==> config.mk <==
export PLATFORM = asap7
export DESIGN_NAME = apb_mem_slave
export DESIGN_NICKNAME = d
export VERILOG_FILES = /design/src/rtl/apb_mem_slave.sv
export SDC_FILE = /design/constraint.sdc
export NUM_CORES = 1
export LEC_CHECK = 0
export ABC_AREA = 1
export ABC_CLOCK_PERIOD_IN_PS = 1260
export BUFFER_PORTS_ARGS = -buffer_cell BUFx2_ASAP7_75t_R
export CAP_MARGIN = 20
export CELL_PAD_IN_SITES_DETAIL_PLACEMENT = 1
export CELL_PAD_IN_SITES_GLOBAL_PLACEMENT = 1
export CORE_MARGIN = 1
export CORE_UTILIZATION = 31
export CORNER = WC
export DETAILED_ROUTE_END_ITERATION = 8
export PLACE_DENSITY = 0.53
export SYNTH_ARGS = -nofsm -noshare
export SYNTH_HDL_FRONTEND = slang
export SYNTH_SLANG_ARGS = --single-unit
==> constraint.sdc <==
# times in ps, capacitances in fF
create_clock -name pclk -period 1260 [get_ports pclk]
set_input_delay 252 -clock pclk [delete_from_list [all_inputs] [get_ports pclk]]
set_output_delay 252 -clock pclk [all_outputs]
set_load 5 [all_outputs]
==> src/rtl/apb_mem_slave.sv <==
// ============================================================================
// apb_mem_slave : APB slave with a DEPTH x 16-bit register memory and wait states
// Revision 1.0 : initial release
// ============================================================================
`default_nettype none

module apb_mem_slave #(
  parameter int DEPTH       = 64,
  parameter int WAIT_STATES = 2
) (
  input  logic        pclk,
  input  logic        preset,
  input  logic        psel,
  input  logic        penable,
  input  logic        pwrite,
  input  logic [7:0]  paddr,
  input  logic [15:0] pw_data,
  output logic [15:0] pr_data,
  output logic        pready,
  output logic        pslverr
);

  localparam int AW = (DEPTH > 1) ? $clog2(DEPTH) : 1;

  typedef enum logic [1:0] {
    IDLE       = 2'd0,
    SETUP_SEEN = 2'd1,
    ACCESS     = 2'd2
  } state_t;

  state_t      state_q, state_d;
  logic [3:0]  cnt_q, cnt_d;
  logic [7:0]  addr_q, addr_d;
  logic        write_q, write_d;
  logic [15:0] wdata_q, wdata_d;
  logic        pready_q, pready_d;
  logic        pslverr_q, pslverr_d;
  logic [15:0] rdata_q, rdata_d;
  logic [15:0] mem_q [DEPTH];

  logic          mem_we;
  logic [AW-1:0] mem_waddr;
  logic [15:0]   mem_wdata;

  function automatic logic in_range(input logic [7:0] a);
    return ({1'b0, a} < 9'(DEPTH));
  endfunction

  // Out-of-range reads return zero rather than an aliased word.
  function automatic logic [15:0] read_word(input logic [7:0] a);
    return in_range(a) ? mem_q[a[AW-1:0]] : 16'h0000;
  endfunction

  always_comb begin
    state_d   = state_q;
    cnt_d     = cnt_q;
    addr_d    = addr_q;
    write_d   = write_q;
    wdata_d   = wdata_q;
    pready_d  = pready_q;
    pslverr_d = pslverr_q;
    rdata_d   = rdata_q;
    mem_we    = 1'b0;
    mem_waddr = addr_q[AW-1:0];
    mem_wdata = wdata_q;

    case (state_q)
      IDLE: begin
        if (psel && !penable) begin
          state_d = SETUP_SEEN;
          addr_d  = paddr;
          write_d = pwrite;
          wdata_d = pw_data;
          cnt_d   = 4'(WAIT_STATES);
          if (WAIT_STATES == 0) begin
            pready_d  = 1'b1;
            pslverr_d = !in_range(paddr);
            if (!pwrite) rdata_d = read_word(paddr);
          end
        end
      end
      SETUP_SEEN, ACCESS: begin
        if (!psel) begin
          state_d   = IDLE;
          cnt_d     = 4'd0;
          pready_d  = 1'b0;
          pslverr_d = 1'b0;
        end else if (penable) begin
          if (pready_q) begin
            state_d   = IDLE;
            pready_d  = 1'b0;
            pslverr_d = 1'b0;
            mem_we    = write_q && in_range(addr_q);
          end else begin
            // The SETUP_SEEN->ACCESS edge is the first counted access cycle.
            state_d = ACCESS;
            if (cnt_q != 4'd0) begin
              cnt_d = cnt_q - 4'd1;
              if (cnt_q == 4'd1) begin
                pready_d  = 1'b1;
                pslverr_d = !in_range(addr_q);
                if (!write_q) rdata_d = read_word(addr_q);
              end
            end
          end
        end
      end
      default: state_d = IDLE;
    endcase
  end

  always_ff @(posedge pclk) begin
    if (preset) begin
      state_q   <= IDLE;
      cnt_q     <= 4'd0;
      addr_q    <= 8'h00;
      write_q   <= 1'b0;
      wdata_q   <= 16'h0000;
      pready_q  <= 1'b0;
      pslverr_q <= 1'b0;
      rdata_q   <= 16'h0000;
      for (int i = 0; i < DEPTH; i++) mem_q[i] <= 16'h0000;
    end else begin
      state_q   <= state_d;
      cnt_q     <= cnt_d;
      addr_q    <= addr_d;
      write_q   <= write_d;
      wdata_q   <= wdata_d;
      pready_q  <= pready_d;
      pslverr_q <= pslverr_d;
      rdata_q   <= rdata_d;
      if (mem_we) mem_q[mem_waddr] <= mem_wdata;
    end
  end

  assign pr_data = rdata_q;
  assign pready  = pready_q;
  assign pslverr = pslverr_q;

endmodule

`default_nettype wire

After elaboration in Yosys (flattened, before gate mapping)
Memory sizes are Yosys's and may differ from the RTL's. A register that Yosys moved wholly into a read port is not among the register bits.
Index checks and enable logic that the tools add are counted.
{"block": "totals", "mem_bits_rw": 1024, "n_memories": 1, "word_cells": 74, "romBits": 0, "input_bits": 29, "ff_bits": 49, "latchBits": 0}
{"block": "op_classes", "shifts": 0, "n_div": 0, "n_addsub": 1, "n_mux": 36, "n_bitwise": 2, "order_cmp": 1, "n_eq_ne": 10, "mul": 0, "n_reduce_logical": 15}
{"name": "mem_q", "depth": 64, "word_bits": 16, "read_ports": 1, "rd_clocked_by_memory_dff": 1, "write_ports": 64, "line_no": "39", "text": "logic [15:0] mem_q [DEPTH];"}
{"cell": "$mux W16", "count": 2}
{"cell": "$mux W1", "count": 20}
{"cell": "$mux W4", "count": 5}
{"cell": "$mux W6", "count": 3}
{"cell": "$reduce_or A16 Y1", "count": 1}
{"cell": "$ne A3 B3 Y1 const B", "count": 3}
{"cell": "$lt A8 B7 Y1 const B", "count": 1}
{"cell": "$mux W2", "count": 4}
{"cell": "$pmux W4 S2", "count": 1}
{"cell": "$reduce_and A7 Y1", "count": 1}
{"cell": "$ne A3 B1 Y1 const B", "count": 2}
{"cell": "$reduce_and A2 Y1", "count": 3}
{"cell": "$reduce_and A5 Y1", "count": 1}
{"cell": "$eq A4 B1 Y1 const B", "count": 1}
{"cell": "$pmux W2 S2", "count": 1}
{"cell": "$reduce_and A4 Y1", "count": 1}
{"cell": "$reduce_bool A4 Y1", "count": 1}
{"cell": "$sub A4 B1 Y4 const B", "count": 1}
{"cell": "$eq A2 B1 Y1 const B", "count": 1}
{"cell": "$eq A2 B2 Y1 const B", "count": 1}
{"cell": "$logic_and A1 B1 Y1", "count": 2}
{"cell": "$logic_not A1 Y1", "count": 2}
{"cell": "$logic_not A2 Y1", "count": 1}
{"cell": "$ne A2 B1 Y1 const B", "count": 1}
{"cell": "4 further kinds", "count": 5}

Depth between registers and ports, before layout
Gate-level depths: netlist (run 1).
{"block": "logic_depth", "depth_word": 11, "ltp_mapped": 13, "depth_no_buf": 9}

Worst setup path after synthesis (run 1)
No wires, ideal clock.
{"block": "synth_timing", "path_type": "input to register", "startpoint": "in penable", "endpoint": "mem mem_q[40][10]", "setup_slack_ps": 598.6, "required_ps": 1249.1, "cell_stages": 9, "path_buffers": 2, "setup_time_ps": 10.9, "t_arrival_ps": 650.6, "path_cell_list": "INVx1 OR3x1 OR4x1 BUFx6f NOR2x2 NAND2x2 NAND2x2 BUFx6f OAI22x1"}
{"element": "start: declaration", "line_no": "14", "text": "input logic penable,"}
{"element": "end: declaration", "line_no": "39"}

==> results of run 1 <==
[area by class of cell]
type / instances / area share, %
clock inverters: 11 / 0.1930
multi-input cells: 3178 / 48.80
well taps: 456 / 1.709
clock buffers: 113 / 4.762
repair buffers: 157 / 1.813
flip-flops and latches: 1079 / 40.51
inverters: 389 / 2.220
[cells by family after synthesis]
group,after synthesis,share of synthesized area [%]
AOI/OAI and AO/OA,2250,38.53
DFF,1079,41.73
and+or+nand+nor,926,11.79
buffers and inverters,899,7.912
xor gates and xnor gates,2,0.04254
[worst register-to-register path: cells and delay by family, from the launching register on]
family                 cells  stage delay [ps]
AO/OA/AOI/OAI              6              222
buffers and inverters      2              218
flip-flops                 1              155
AND/OR/NAND/NOR            2              208
[per-stage QoR]
| step | power [mW] | cell area [um^2] |
|---|---|---|
| 3_5_place_dp | 1.033 | 739.7 |
| 4_1_cts | 1.840 | 778.3 |
| 5_1_grt | 1.871 | 778.3 |
| 3_3_place_gp | 1.032 | 739.7 |
| 6_report | 1.827 | 778.3 |
| 2_1_floorplan | 1.000 | 754.1 |
[registers in the layout (all words and copies together) (netlist names), named ones only]
signal,count
write_q,1
pready,1
mem_q,1024
pr_data,16
pslverr,1
addr_q,8
cnt_q,4
state_q,2
mem_wdata,16
[synthesized netlist by cell type, types with 19 or more instances]
| master | number | area share (%) |
|---|---|---|
| OA211x2_ASAP7_75t_R | 21 | 0.32 |
| NOR2x1_ASAP7_75t_R | 85 | 0.99 |
| INVx1_ASAP7_75t_R | 389 | 2.3 |
| BUFx4f_ASAP7_75t_R | 21 | 0.32 |
| OA21x2_ASAP7_75t_R | 108 | 1.5 |
| OR2x2_ASAP7_75t_R | 355 | 4.1 |
| BUFx2_ASAP7_75t_R | 366 | 3.5 |
| OAI22x1_ASAP7_75t_R | 1024 | 20 |
| BUFx3_ASAP7_75t_R | 60 | 0.70 |
| NAND2x2_ASAP7_75t_R | 126 | 2.4 |
| OAI21x1_ASAP7_75t_R | 321 | 5.0 |
| DFFHQNx1_ASAP7_75t_R | 1079 | 42 |
| BUFx4_ASAP7_75t_R | 19 | 0.26 |
| BUFx6f_ASAP7_75t_R | 41 | 0.79 |
| NAND2x1_ASAP7_75t_R | 323 | 3.7 |
| AOI21x1_ASAP7_75t_R | 766 | 12 |
[worst min-delay path by stage]
stage | startpoint | end | cells past startpoint
detailed placement | mem_q[46][11]$_SDFFCE_PN0P_ | mem_q[46][11]$_SDFFCE_PN0P_ | 1
global placement | mem_q[49][5]$_SDFFCE_PN0P_ | mem_q[49][5]$_SDFFCE_PN0P_ | 1
finish | mem_q[33][6]$_SDFFCE_PN0P_ | mem_q[33][6]$_SDFFCE_PN0P_ | 1
CTS | mem_q[15][1]$_SDFFCE_PN0P_ | mem_q[15][1]$_SDFFCE_PN0P_ | 1
global route | mem_q[38][3]$_SDFFCE_PN0P_ | mem_q[38][3]$_SDFFCE_PN0P_ | 1
floorplan | mem_q[26][14]$_SDFFCE_PN0P_ | mem_q[26][14]$_SDFFCE_PN0P_ | 1
[power by group]
group / internal, mW / leakage [nW] / total, mW / switching (mW)
sequential: 0.803 / 2730 / 0.820 / 0.0143
combinational: 0.0437 / 5720 / 0.183 / 0.134
clock: 0.517 / 840 / 0.824 / 0.306
total: 1.36 / 9290 / 1.83 / 0.454
[layer usage]
layer  routed length, um  share of wire, %  vias up
M3                 10850                50     1421
M2                  9610                44    29110
M5                   328               1.5        4
M6                     9             0.042        0
M4                   853               3.9      197
M7                     0                 0        -
M1                     -                 -    17380
==> insert_results.sql, run 1 <==
INSERT INTO impl_metrics (metric_group, metric, value, unit) VALUES
('timing', 'timing_max_transition_violations_final', '0', ''),
('timing', 'least_margin_pin_slew', '304.3', 'ps'),
('placed_design', 'placed_cells_incl_taps', '5259', ''),
('setup_path', 'rr_endpoint', 'pr_data[2]$_SDFFE_PP0P_', ''),
('timing', 'finalHoldViolCount', '0', ''),
('setup_path', 'timing.setup.critical_path_class', 'register to register', ''),
('global_routing', 'grt_max_degree', '81', ''),
('global_routing', 'global_route.usage.total', '9.612', '%'),
('clocking', 'cts_tree', 'built', ''),
('setup_path', 'cp_data_arrival_time', '936', 'ps'),
('cells_and_area', 'fillers', '11980', ''),
('cells_and_area', 'syn_to_final_growth', '3.210', '%'),
('timing', 'timing.clock.skew', '13.57', 'ps'),
('yosys', 'synth.yosys.warnings', '1', ''),
('min_path', 'hp-class', 'register to register', ''),
('yosys', 'ys_seq_elements', '1079', ''),
('run_status', 'outcome', 'finished clean', ''),
('drt', 'drt-initial-drc-count', '686', ''),
('clocking', 'cts.sink_count', '1079', ''),
('clocking', 'worst_setup_hold_path_clk_slew', '21', 'ps'),
('drt', 'first_pass_iters', '4', ''),
('drt', 'routedWlPerCell', '4.023', 'um'),
('drt', 'total_wire_length', '21660', 'um'),
('timing', 'timing.fmax', '1.224', 'GHz'),
('global_routing', 'gr-usage-m2', '24.01', '%'),
('cells_and_area', 'register_area', '315.2', 'um^2'),
('setup_path', 'critical_path_depth', '10', ''),
('global_routing', 'grt_pass1_vias', '42480', ''),
('clocking', 'cts-root-buf', 'BUFx16f_ASAP7_75t_R', ''),
('cells_and_area', 'mostFrequentLayoutCells', 'DFFHQNx1_ASAP7_75t_R (1058), OAI22x1_ASAP7_75t_R (1024), AOI21x1_ASAP7_75t_R (766)', ''),
('power', 'static-leakage-power', '9288', 'nW'),
('timing', 'worst_hold_slack', '76.94', 'ps'),
('setup_path', 'critPathMostFrequentCell', 'AOI21x1_ASAP7_75t_R', ''),
('setup_path', 'cell_type_group_with_the_largest_total_delay_on_the_critical_path', 'compound AO/OA/AOI/OAI gates', ''),
('timing', 'final.setup.tns', '0', 'ps'),
('drt', 'detailroute.via_count', '48110', ''),
('clocking', 'cts_htree_levels', '3', ''),
('timing', 'setup_violations', '0', ''),
('die', 'die_area', '0.002634', 'mm^2'),
('yosys', 'synth.cell_area', '754.1', 'um^2'),
('power', 'power-per-cell-area', '2348', 'mW/mm^2'),
('global_routing', 'globalRoute.totalOverflow', '0', ''),
('setup_path', 'critical_path.startpoint_type', 'register', ''),
('run', 'max_cap_violations', '0', ''),
('placed_design', 'post-dp-hpwl', '13590', 'um'),
('clocking', 'cts_hold_buf', '0', ''),
('global_routing', 'global_route_wire_length_before_repair', '30420', 'um'),
('clocking', 'post_cts_setup_repair_bufs', '0', ''),
('global_routing', 'm3_track_demand_over_resource', '19.95', '%'),
('yosys', 'synth.net_count', '5185', ''),
('timing', 'finalWorstSetupSlack', '443.3', 'ps'),
('die', 'die_h', '51.32', 'um'),
('setup_path', 'crit_path_top_delay_cell', 'DFFHQNx3_ASAP7_75t_R', ''),
('setup_path', 'crit_path_max_incr_delay', '155', 'ps'),
('yosys', 'post_synth_inst_count', '5156', ''),
('yosys', 'synthArstFlopShare', '0', '%'),
('setup_path', 'critical_path_buf_inv_count', '2', ''),
('global_routing', 'globalRoute.busiestLayer', 'M2', ''),
('clocking', 'cts_buffers', '68', ''),
('power', 'power.ir.vdd_worst', '0.001193', 'V'),
('timing', 'finalWorstPathRequiredPeriod', '816.7', 'ps'),
('yosys', 'ys_types', '26', ''),
('die', 'ioPinCount', '47', ''),
('cells_and_area', 'layout.core_utilization', '32.16', '%'),
('clocking', 'worstSkewPairLatency', '134', 'ps'),
('cells_and_area', 'final_layout_size_suffix_gt1_share', '18.96', '%'),
('setup_path', 'endpoint', 'pr_data[2]$_SDFFE_PP0P_', ''),
('drt', 'avgViaCountPerCell', '8.937', ''),
('timing', 'slew_headroom', '4.894', '%'),
('setup_path', 'worst-r2r-cell-count', '10', ''),
('cells_and_area', 'final_common_cell', 'DFFHQNx1_ASAP7_75t_R', '');
(Power assumes the default switching activity.)
==> run 2: changes to the inputs <==
--- a/config.mk
+++ b/config.mk
@@ -6,7 +6,7 @@
 export NUM_CORES = 1
 export LEC_CHECK = 0
 export ABC_AREA = 1
-export ABC_CLOCK_PERIOD_IN_PS = 1260
+export ABC_CLOCK_PERIOD_IN_PS = 664
 export BUFFER_PORTS_ARGS = -buffer_cell BUFx2_ASAP7_75t_R
 export CAP_MARGIN = 20
 export CELL_PAD_IN_SITES_DETAIL_PLACEMENT = 1
@@ -15,7 +15,7 @@
 export CORE_UTILIZATION = 31
 export CORNER = WC
 export DETAILED_ROUTE_END_ITERATION = 8
-export PLACE_DENSITY = 0.53
+export PLACE_DENSITY = 0.55
 export SYNTH_ARGS = -nofsm -noshare
 export SYNTH_HDL_FRONTEND = slang
 export SYNTH_SLANG_ARGS = --single-unit
==> constraint.sdc (replaced) <==
# times in ps, capacitances in fF
create_clock -name pclk -period 664 [get_ports pclk]
set_input_delay 132.8 -clock pclk [delete_from_list [all_inputs] [get_ports pclk]]
set_output_delay 132.8 -clock pclk [all_outputs]
set_load 5 [all_outputs]
==> insert_results.sql, run 2 (synthesized netlist as in run 1, its figures left out) <==
INSERT INTO impl_metrics (metric_group, metric, value, unit) VALUES
('placed_design', 'dp_slack', '19.31', 'ps'),
('drt', 'drc_violations_left', '0', ''),
('timing', 'setup_violations', '0', ''),
('die', 'rows', '182', ''),
('timing', 'slew_headroom', '22.07', '%'),
('clocking', 'cts-root-buf', 'BUFx16f_ASAP7_75t_R', ''),
('die', 'core_region_area', '0.002420', 'mm^2'),
('timing', 'least_margin_pin_slew', '249.4', 'ps'),
('cells_and_area', 'final_common_cell', 'DFFHQNx1_ASAP7_75t_R', ''),
('placed_design', 'post-dp-hpwl', '13910', 'um'),
('setup_path', 'crit_path_top_delay_cell', 'DFFHQNx3_ASAP7_75t_R', ''),
('global_routing', 'grt_pass1_vias', '43130', ''),
('clocking', 'cts.repair.resized', '0', ''),
('clocking', 'cts_htree_levels', '3', ''),
('timing', 'finalWorstPathRequiredPeriod', '631.9', 'ps'),
('global_routing', 'global_route_wire_length_before_repair', '29880', 'um'),
('drt', 'detailroute.via_count', '48300', ''),
('clocking', 'cts_hold_buf', '0', ''),
('clocking', 'worstSkewPairLatency', '133', 'ps'),
('cells_and_area', 'syn_to_final_growth', '4.896', '%'),
('clocking', 'post_cts_setup_repair_bufs', '0', ''),
('timing', 'unrepaired_setup_endpoints_after_global_routing', 'no', ''),
('cells_and_area', 'fillers', '12010', ''),
('power', 'total_chip_power', '3.375', 'mW'),
('timing', 'timing.clock.skew', '14.97', 'ps'),
('run', 'max_cap_violations', '0', ''),
('cells_and_area', 'insertedDiodeCount', '0', ''),
('cells_and_area', 'nets', '5064', ''),
('setup_path', 'cp_data_arrival_time', '750', 'ps'),
('timing', 'timing_max_transition_violations_final', '0', ''),
('power', 'swShare', '25.01', '%'),
('min_path', 'hp-class', 'input pin to register', ''),
('power', 'comb_power_share', '10.8', '%'),
('clocking', 'cts_tree', 'built', ''),
('power', 'power-per-cell-area', '4266', 'mW/mm^2'),
('global_routing', 'grt_max_degree', '51', ''),
('cells_and_area', 'regMostFlops', 'mem_q', ''),
('timing', 'final.setup.tns', '0', 'ps'),
('die', 'die_h', '51.32', 'um'),
('power', 'switching_power', '844.0', 'uW'),
('setup_path', 'critical_path.startpoint_type', 'register', ''),
('run_status', 'outcome', 'finished clean', ''),
('setup_path', 'crit_path_max_incr_delay', '151', 'ps'),
('timing', 'finalHoldViolCount', '0', ''),
('drt', 'number_of_nets_with_antenna_violations_after_routing', '0', ''),
('die', 'ioPinCount', '47', ''),
('clocking', 'cts.sink_count', '1079', ''),
('setup_path', 'critPathMostFrequentCell', 'AOI21x1_ASAP7_75t_R', ''),
('timing', 'timing.fmax', '1.582', 'GHz'),
('cells_and_area', 'final_layout_size_suffix_gt1_share', '21.34', '%'),
('cells_and_area', 'multiInputGateArea', '379.8', 'um^2'),
('die', 'floorplan.initialDensity', '31.16', '%'),
('timing', 'fin_crit_sh', '95.17', '%'),
('global_routing', 'global_route.usage.total', '9.331', '%'),
('global_routing', 'globalRoute.totalOverflow', '0', ''),
('clocking', 'cts_max_path_buffers', '3', ''),
('setup_path', 'wp_data_required', '782', 'ps'),
('power', 'seq_power_share', '45.8', '%'),
('drt', 'total_wire_length', '20970', 'um'),
('clocking', 'cts_buffers', '68', ''),
('die', 'die_w', '51.32', 'um'),
('setup_path', 'timing.setup.critical_path_class', 'register to register', ''),
('timing', 'finalWorstSetupSlack', '32.05', 'ps'),
('setup_path', 'crit_fanout', '35', ''),
('power', 'power.ir.vdd_worst', '0.002462', 'V'),
('cells_and_area', 'mostFrequentLayoutCells', 'DFFHQNx1_ASAP7_75t_R (1058), OAI22x1_ASAP7_75t_R (1024), AOI21x1_ASAP7_75t_R (766)', ''),
('drt', 'first_pass_iters', '4', ''),
('cells_and_area', 'largest_register_ff_count', '1024', ''),
('power', 'static-leakage-power', '9637', 'nW'),
('drt', 'drt-initial-drc-count', '684', ''),
('die', 'die_area', '0.002634', 'mm^2'),
('drt', 'avgViaCountPerCell', '8.731', ''),
('setup_path', 'kind_of_end_point_of_the_critical_path', 'register', ''),
('cells_and_area', 'layout.core_utilization', '32.68', '%'),
('clocking', 'worst_setup_hold_path_clk_slew', '21', 'ps'),
('placed_design', 'place.port_buffers', '46', ''),
('power', 'power.share.clock', '43.4', '%'),
('placed_design', 'gp_congestion', '0.5730', ''),
('drt', 'routedWlPerCell', '3.791', 'um'),
('power', 'power_report.internal_total', '2.521', 'mW'),
('cells_and_area', 'register_area', '315.2', 'um^2'),
('setup_path', 'crit_chain', 'BUFx6f, BUFx6f, BUFx2, AOI21x1, AOI21x1, NAND2x1, AOI21x1, OAI21x1, AOI21x1, OAI21x1, AOI21x1', '');
==> run 2: cell count changes in the layout (fill, tap and decap cells not counted), moves of 3 or more <==
cell / before / now
INVx3_ASAP7_75t_R: 4 / 7
BUFx4f_ASAP7_75t_R: 7 / 12
INVx8_ASAP7_75t_R: 4 / 1
BUFx6f_ASAP7_75t_R: 12 / 58
BUFx10_ASAP7_75t_R: 17 / 3
BUFx2_ASAP7_75t_R: 104 / 143
BUFx5_ASAP7_75t_R: 34 / 31
BUFx3_ASAP7_75t_R: 21 / 99
==> run 2: path summary, 6_finish.rpt <==
check / start / end / slack (ps) / cells after the start
worst max-delay path: register / pr_data[1]$_SDFFE_PP0P_ / 32 / 11
worst min-delay path: pwrite / write_q$_SDFFE_PP0P_ / 39 / 2
worst max register to register: register / pr_data[1]$_SDFFE_PP0P_ / 32 / 11
worst min register to register: mem_q[63][7]$_SDFFCE_PN0P_ / mem_q[63][7]$_SDFFCE_PN0P_ / 77 / 1
==> run 2: power groups by stage <==
stage                     Clock (mW)  Sequential [mW]  Combinational [mW]
after CTS                       1.48             1.55               0.368
after detailed placement           0             1.60               0.367
final                           1.47             1.54               0.364
after global routing            1.53             1.54               0.381
after global placement             0             1.60               0.367
after floorplan                    0             1.58               0.311
==> run 2: metrics by stage <==
stage | area (um^2) | hold slack (ps) | cells
after floorplan | 754.1 | 74.52 | 5156
after global placement | 755.9 | 76.43 | 5421
after detailed placement | 755.9 | 76.61 | 5421
after CTS | 791.0 | 22.11 | 5532
after global routing | 791.0 | 21.82 | 5532
final | 791.0 | 39.21 | 5532
==> run 2: area by class of cell <==
class                      count  area share [%]
clock buffer                 101           4.324
sequential                  1079           39.86
timing repair buffer         319           3.829
multi-input combinational   3178           48.01
tap                          456           1.681
inverter                     389           2.184
clock inverter                10          0.1143
==> run 2: worst max-delay path: cells and delay by family, from the launching register on <==
family                 cells  cell delay [ps]
AOI/OAI and AO/OA          7              212
buffers and inverters      3              176
DFF                        1              151
and+or+nand+nor            1               36
==> run 2: routing by layer <==
layer	wire (um)	share of wire, %	vias to the layer above	global-route usage (%)
M2	9368	45	28990	23.63
M5	272	1.3	0	0.9583
M3	10500	50	1435	19.31
M4	832	4.0	189	1.232
M6	0	0	0	0
M1	-	-	17690	-
M7	0	0	-	0
==> run 3: changes to the inputs <==
--- a/config.mk
+++ b/config.mk
@@ -6,7 +6,7 @@
 export NUM_CORES = 1
 export LEC_CHECK = 0
 export ABC_AREA = 1
-export ABC_CLOCK_PERIOD_IN_PS = 664
+export ABC_CLOCK_PERIOD_IN_PS = 780
 export BUFFER_PORTS_ARGS = -buffer_cell BUFx2_ASAP7_75t_R
 export CAP_MARGIN = 20
 export CELL_PAD_IN_SITES_DETAIL_PLACEMENT = 1
@@ -15,7 +15,7 @@
 export CORE_UTILIZATION = 31
 export CORNER = WC
 export DETAILED_ROUTE_END_ITERATION = 8
-export PLACE_DENSITY = 0.55
+export PLACE_DENSITY = 0.53
 export SYNTH_ARGS = -nofsm -noshare
 export SYNTH_HDL_FRONTEND = slang
 export SYNTH_SLANG_ARGS = --single-unit
==> constraint.sdc (replaced) <==
# times in ps, capacitances in fF
create_clock -name pclk -period 780 [get_ports pclk]
set_input_delay 156 -clock pclk [delete_from_list [all_inputs] [get_ports pclk]]
set_output_delay 156 -clock pclk [all_outputs]
set_load 5 [all_outputs]
==> insert_results.sql, run 3 (synthesized netlist as in run 1, its figures left out) <==
INSERT INTO impl_metrics (metric_group, metric, value, unit) VALUES
('power', 'power.ir.vdd_worst', '0.001740', 'V'),
('drt', 'detailroute.via_count', '48290', ''),
('cells_and_area', 'largest_register_ff_count', '1024', ''),
('drt', 'routedWlPerCell', '3.903', 'um'),
('cells_and_area', 'insertedDiodeCount', '0', ''),
('die', 'core_region_area', '0.002420', 'mm^2'),
('die', 'die_area', '0.002634', 'mm^2'),
('timing', 'fin_crit_sh', '86.20', '%'),
('drt', 'drt_m2_wl', '9498', 'um'),
('setup_path', 'cell_type_group_with_the_largest_total_delay_on_the_critical_path', 'simple AND/OR/NAND/NOR gates', ''),
('clocking', 'cts-root-buf', 'BUFx16f_ASAP7_75t_R', ''),
('drt', 'number_of_nets_with_antenna_violations_after_routing', '0', ''),
('setup_path', 'wp_data_required', '889', 'ps'),
('die', 'ioPinCount', '47', ''),
('clocking', 'cts_buffers', '68', ''),
('clocking', 'cts_tree', 'built', ''),
('setup_path', 'crit_fanout', '16', ''),
('cells_and_area', 'final_layout_size_suffix_gt1_share', '20.65', '%'),
('placed_design', 'place.port_buffers', '46', ''),
('global_routing', 'grt_pass1_vias', '42560', ''),
('timing', 'finalWorstSetupSlack', '107.7', 'ps'),
('min_path', 'min_delay_path_depth', '2', ''),
('die', 'die_w', '51.32', 'um'),
('timing', 'timing.fmax', '1.487', 'GHz'),
('run_status', 'outcome', 'finished clean', ''),
('timing', 'least_margin_pin_slew', '262.3', 'ps'),
('clocking', 'cts_max_path_buffers', '3', ''),
('drt', 'avgViaCountPerCell', '8.800', ''),
('cells_and_area', 'mostFrequentLayoutCells', 'DFFHQNx1_ASAP7_75t_R (1058), OAI22x1_ASAP7_75t_R (1024), AOI21x1_ASAP7_75t_R (766)', ''),
('timing', 'slew_headroom', '18.03', '%'),
('min_path', 'hp-class', 'input pin to register', ''),
('setup_path', 'critical_path_depth', '8', ''),
('global_routing', 'global_route_wire_length_before_repair', '30120', 'um'),
('cells_and_area', 'nets', '5008', ''),
('placed_design', 'post-dp-hpwl', '13980', 'um'),
('setup_path', 'critical_path.startpoint_type', 'register', ''),
('clocking', 'cts_htree_levels', '3', ''),
('placed_design', 'gp_congestion', '0.5745', ''),
('drt', 'drt-initial-drc-count', '664', ''),
('setup_path', 'worst-r2r-cell-count', '8', ''),
('power', 'total_chip_power', '2.928', 'mW'),
('setup_path', 'crit_chain', 'XOR2x2, NAND2x2, OR4x1, BUFx3, NOR2x2, NAND2x2, NAND2x2, OAI22x1', ''),
('cells_and_area', 'syn_to_final_growth', '4.490', '%'),
('clocking', 'worstSkewPairLatency', '132', 'ps'),
('drt', 'total_wire_length', '21420', 'um'),
('run', 'max_cap_violations', '0', ''),
('cells_and_area', 'final_common_cell', 'DFFHQNx1_ASAP7_75t_R', ''),
('setup_path', 'kind_of_end_point_of_the_critical_path', 'register', ''),
('clocking', 'post_cts_setup_repair_bufs', '0', ''),
('die', 'die_h', '51.32', 'um'),
('setup_path', 'crit_path_max_incr_delay', '96', 'ps'),
('setup_path', 'timing.setup.critical_path_class', 'register to register', ''),
('power', 'power-per-cell-area', '3716', 'mW/mm^2'),
('clocking', 'cts.sink_count', '1079', ''),
('setup_path', 'crit_path_top_delay_cell', 'NOR2x2_ASAP7_75t_R', ''),
('setup_path', 'critPathMostFrequentCell', 'NAND2x2_ASAP7_75t_R', ''),
('timing', 'worst_hold_slack', '61.67', 'ps'),
('global_routing', 'grt_max_degree', '62', ''),
('timing', 'finalHoldViolCount', '0', ''),
('clocking', 'cts_hold_buf', '0', ''),
('drt', 'first_pass_iters', '4', ''),
('clocking', 'worst_setup_hold_path_clk_slew', '22', 'ps'),
('clocking', 'cts.repair.resized', '0', ''),
('drt', 'wl_m4', '976', 'um'),
('timing', 'timing.clock.skew', '14.94', 'ps'),
('die', 'rows', '182', ''),
('setup_path', 'critical_path_buf_inv_count', '1', ''),
('power', 'static-leakage-power', '9537', 'nW'),
('drt', 'drc_violations_left', '0', ''),
('timing', 'final.setup.tns', '0', 'ps'),
('cells_and_area', 'regMostFlops', 'mem_q', ''),
('timing', 'finalWorstPathRequiredPeriod', '672.3', 'ps'),
('timing', 'setup_violations', '0', ''),
('placed_design', 'dp_slack', '68.23', 'ps'),
('global_routing', 'globalRoute.totalOverflow', '0', ''),
('setup_path', 'cp_data_arrival_time', '781', 'ps'),
('timing', 'timing_max_transition_violations_final', '0', ''),
('drt', 'm3RoutedLength', '10670', 'um'),
('timing', 'unrepaired_setup_endpoints_after_global_routing', 'no', ''),
('die', 'floorplan.initialDensity', '31.16', '%'),
('global_routing', 'global_route.usage.total', '9.493', '%');
## run 3: cell types whose count changed in the layout (fill, tap and decap cells not counted), sizes merged
cell	before	now
BUF	420	374
CKINVDC	0	1
INV	399	400
## run 3: final cells by class
class	instances	area, um^2
fill	12050	1632
multi-input combinational	3178	379.8
sequential	1079	315.2
clock buffer	111	36.52
timing repair buffer	263	24.52
inverter	389	17.28
tap	456	13.30
clock inverter	12	1.283
## run 3: path summary, 6_finish.rpt
| check | start | endpoint | slack (ps) |
|---|---|---|---|
| setup / recovery | state_q[1]$_SDFFE_PP0P_ | mem_q[9][10]$_SDFFCE_PN0P_ | 108 |
| hold / removal | pwrite | write_q$_SDFFE_PP0P_ | 62 |
| setup reg to reg | state_q[1]$_SDFFE_PP0P_ | mem_q[9][10]$_SDFFCE_PN0P_ | 108 |
| hold reg to reg | mem_q[33][0]$_SDFFCE_PN0P_ | mem_q[33][0]$_SDFFCE_PN0P_ | 77 |
## run 3: report_power, final
group	internal (mW)	switching [mW]
combinational	0.0740	0.221
sequential	1.30	0.0194
clock	0.820	0.486
## run 3: routing by layer
| metal | global-route usage [%] | vias to the layer above | share of wire [%] |
|---|---|---|---|
| M7 | 0 | - | 0 |
| M6 | 0 | 0 | 0 |
| M5 | 0.9553 | 0 | 1.3 |
| M4 | 1.615 | 182 | 4.6 |
| M3 | 19.62 | 1452 | 50 |
| M2 | 23.77 | 29070 | 44 |
| M1 | - | 17590 | - |
## run 3: through the flow
stage,utilization [%],instances,instance area (um^2)
6_report,32.56,5488,787.9
5_1_grt,32.56,5488,787.9
4_1_cts,32.56,5488,787.9
3_5_place_dp,31.00,5365,750.1
3_3_place_gp,31.00,5365,750.1
2_1_floorplan,-,5156,754.1
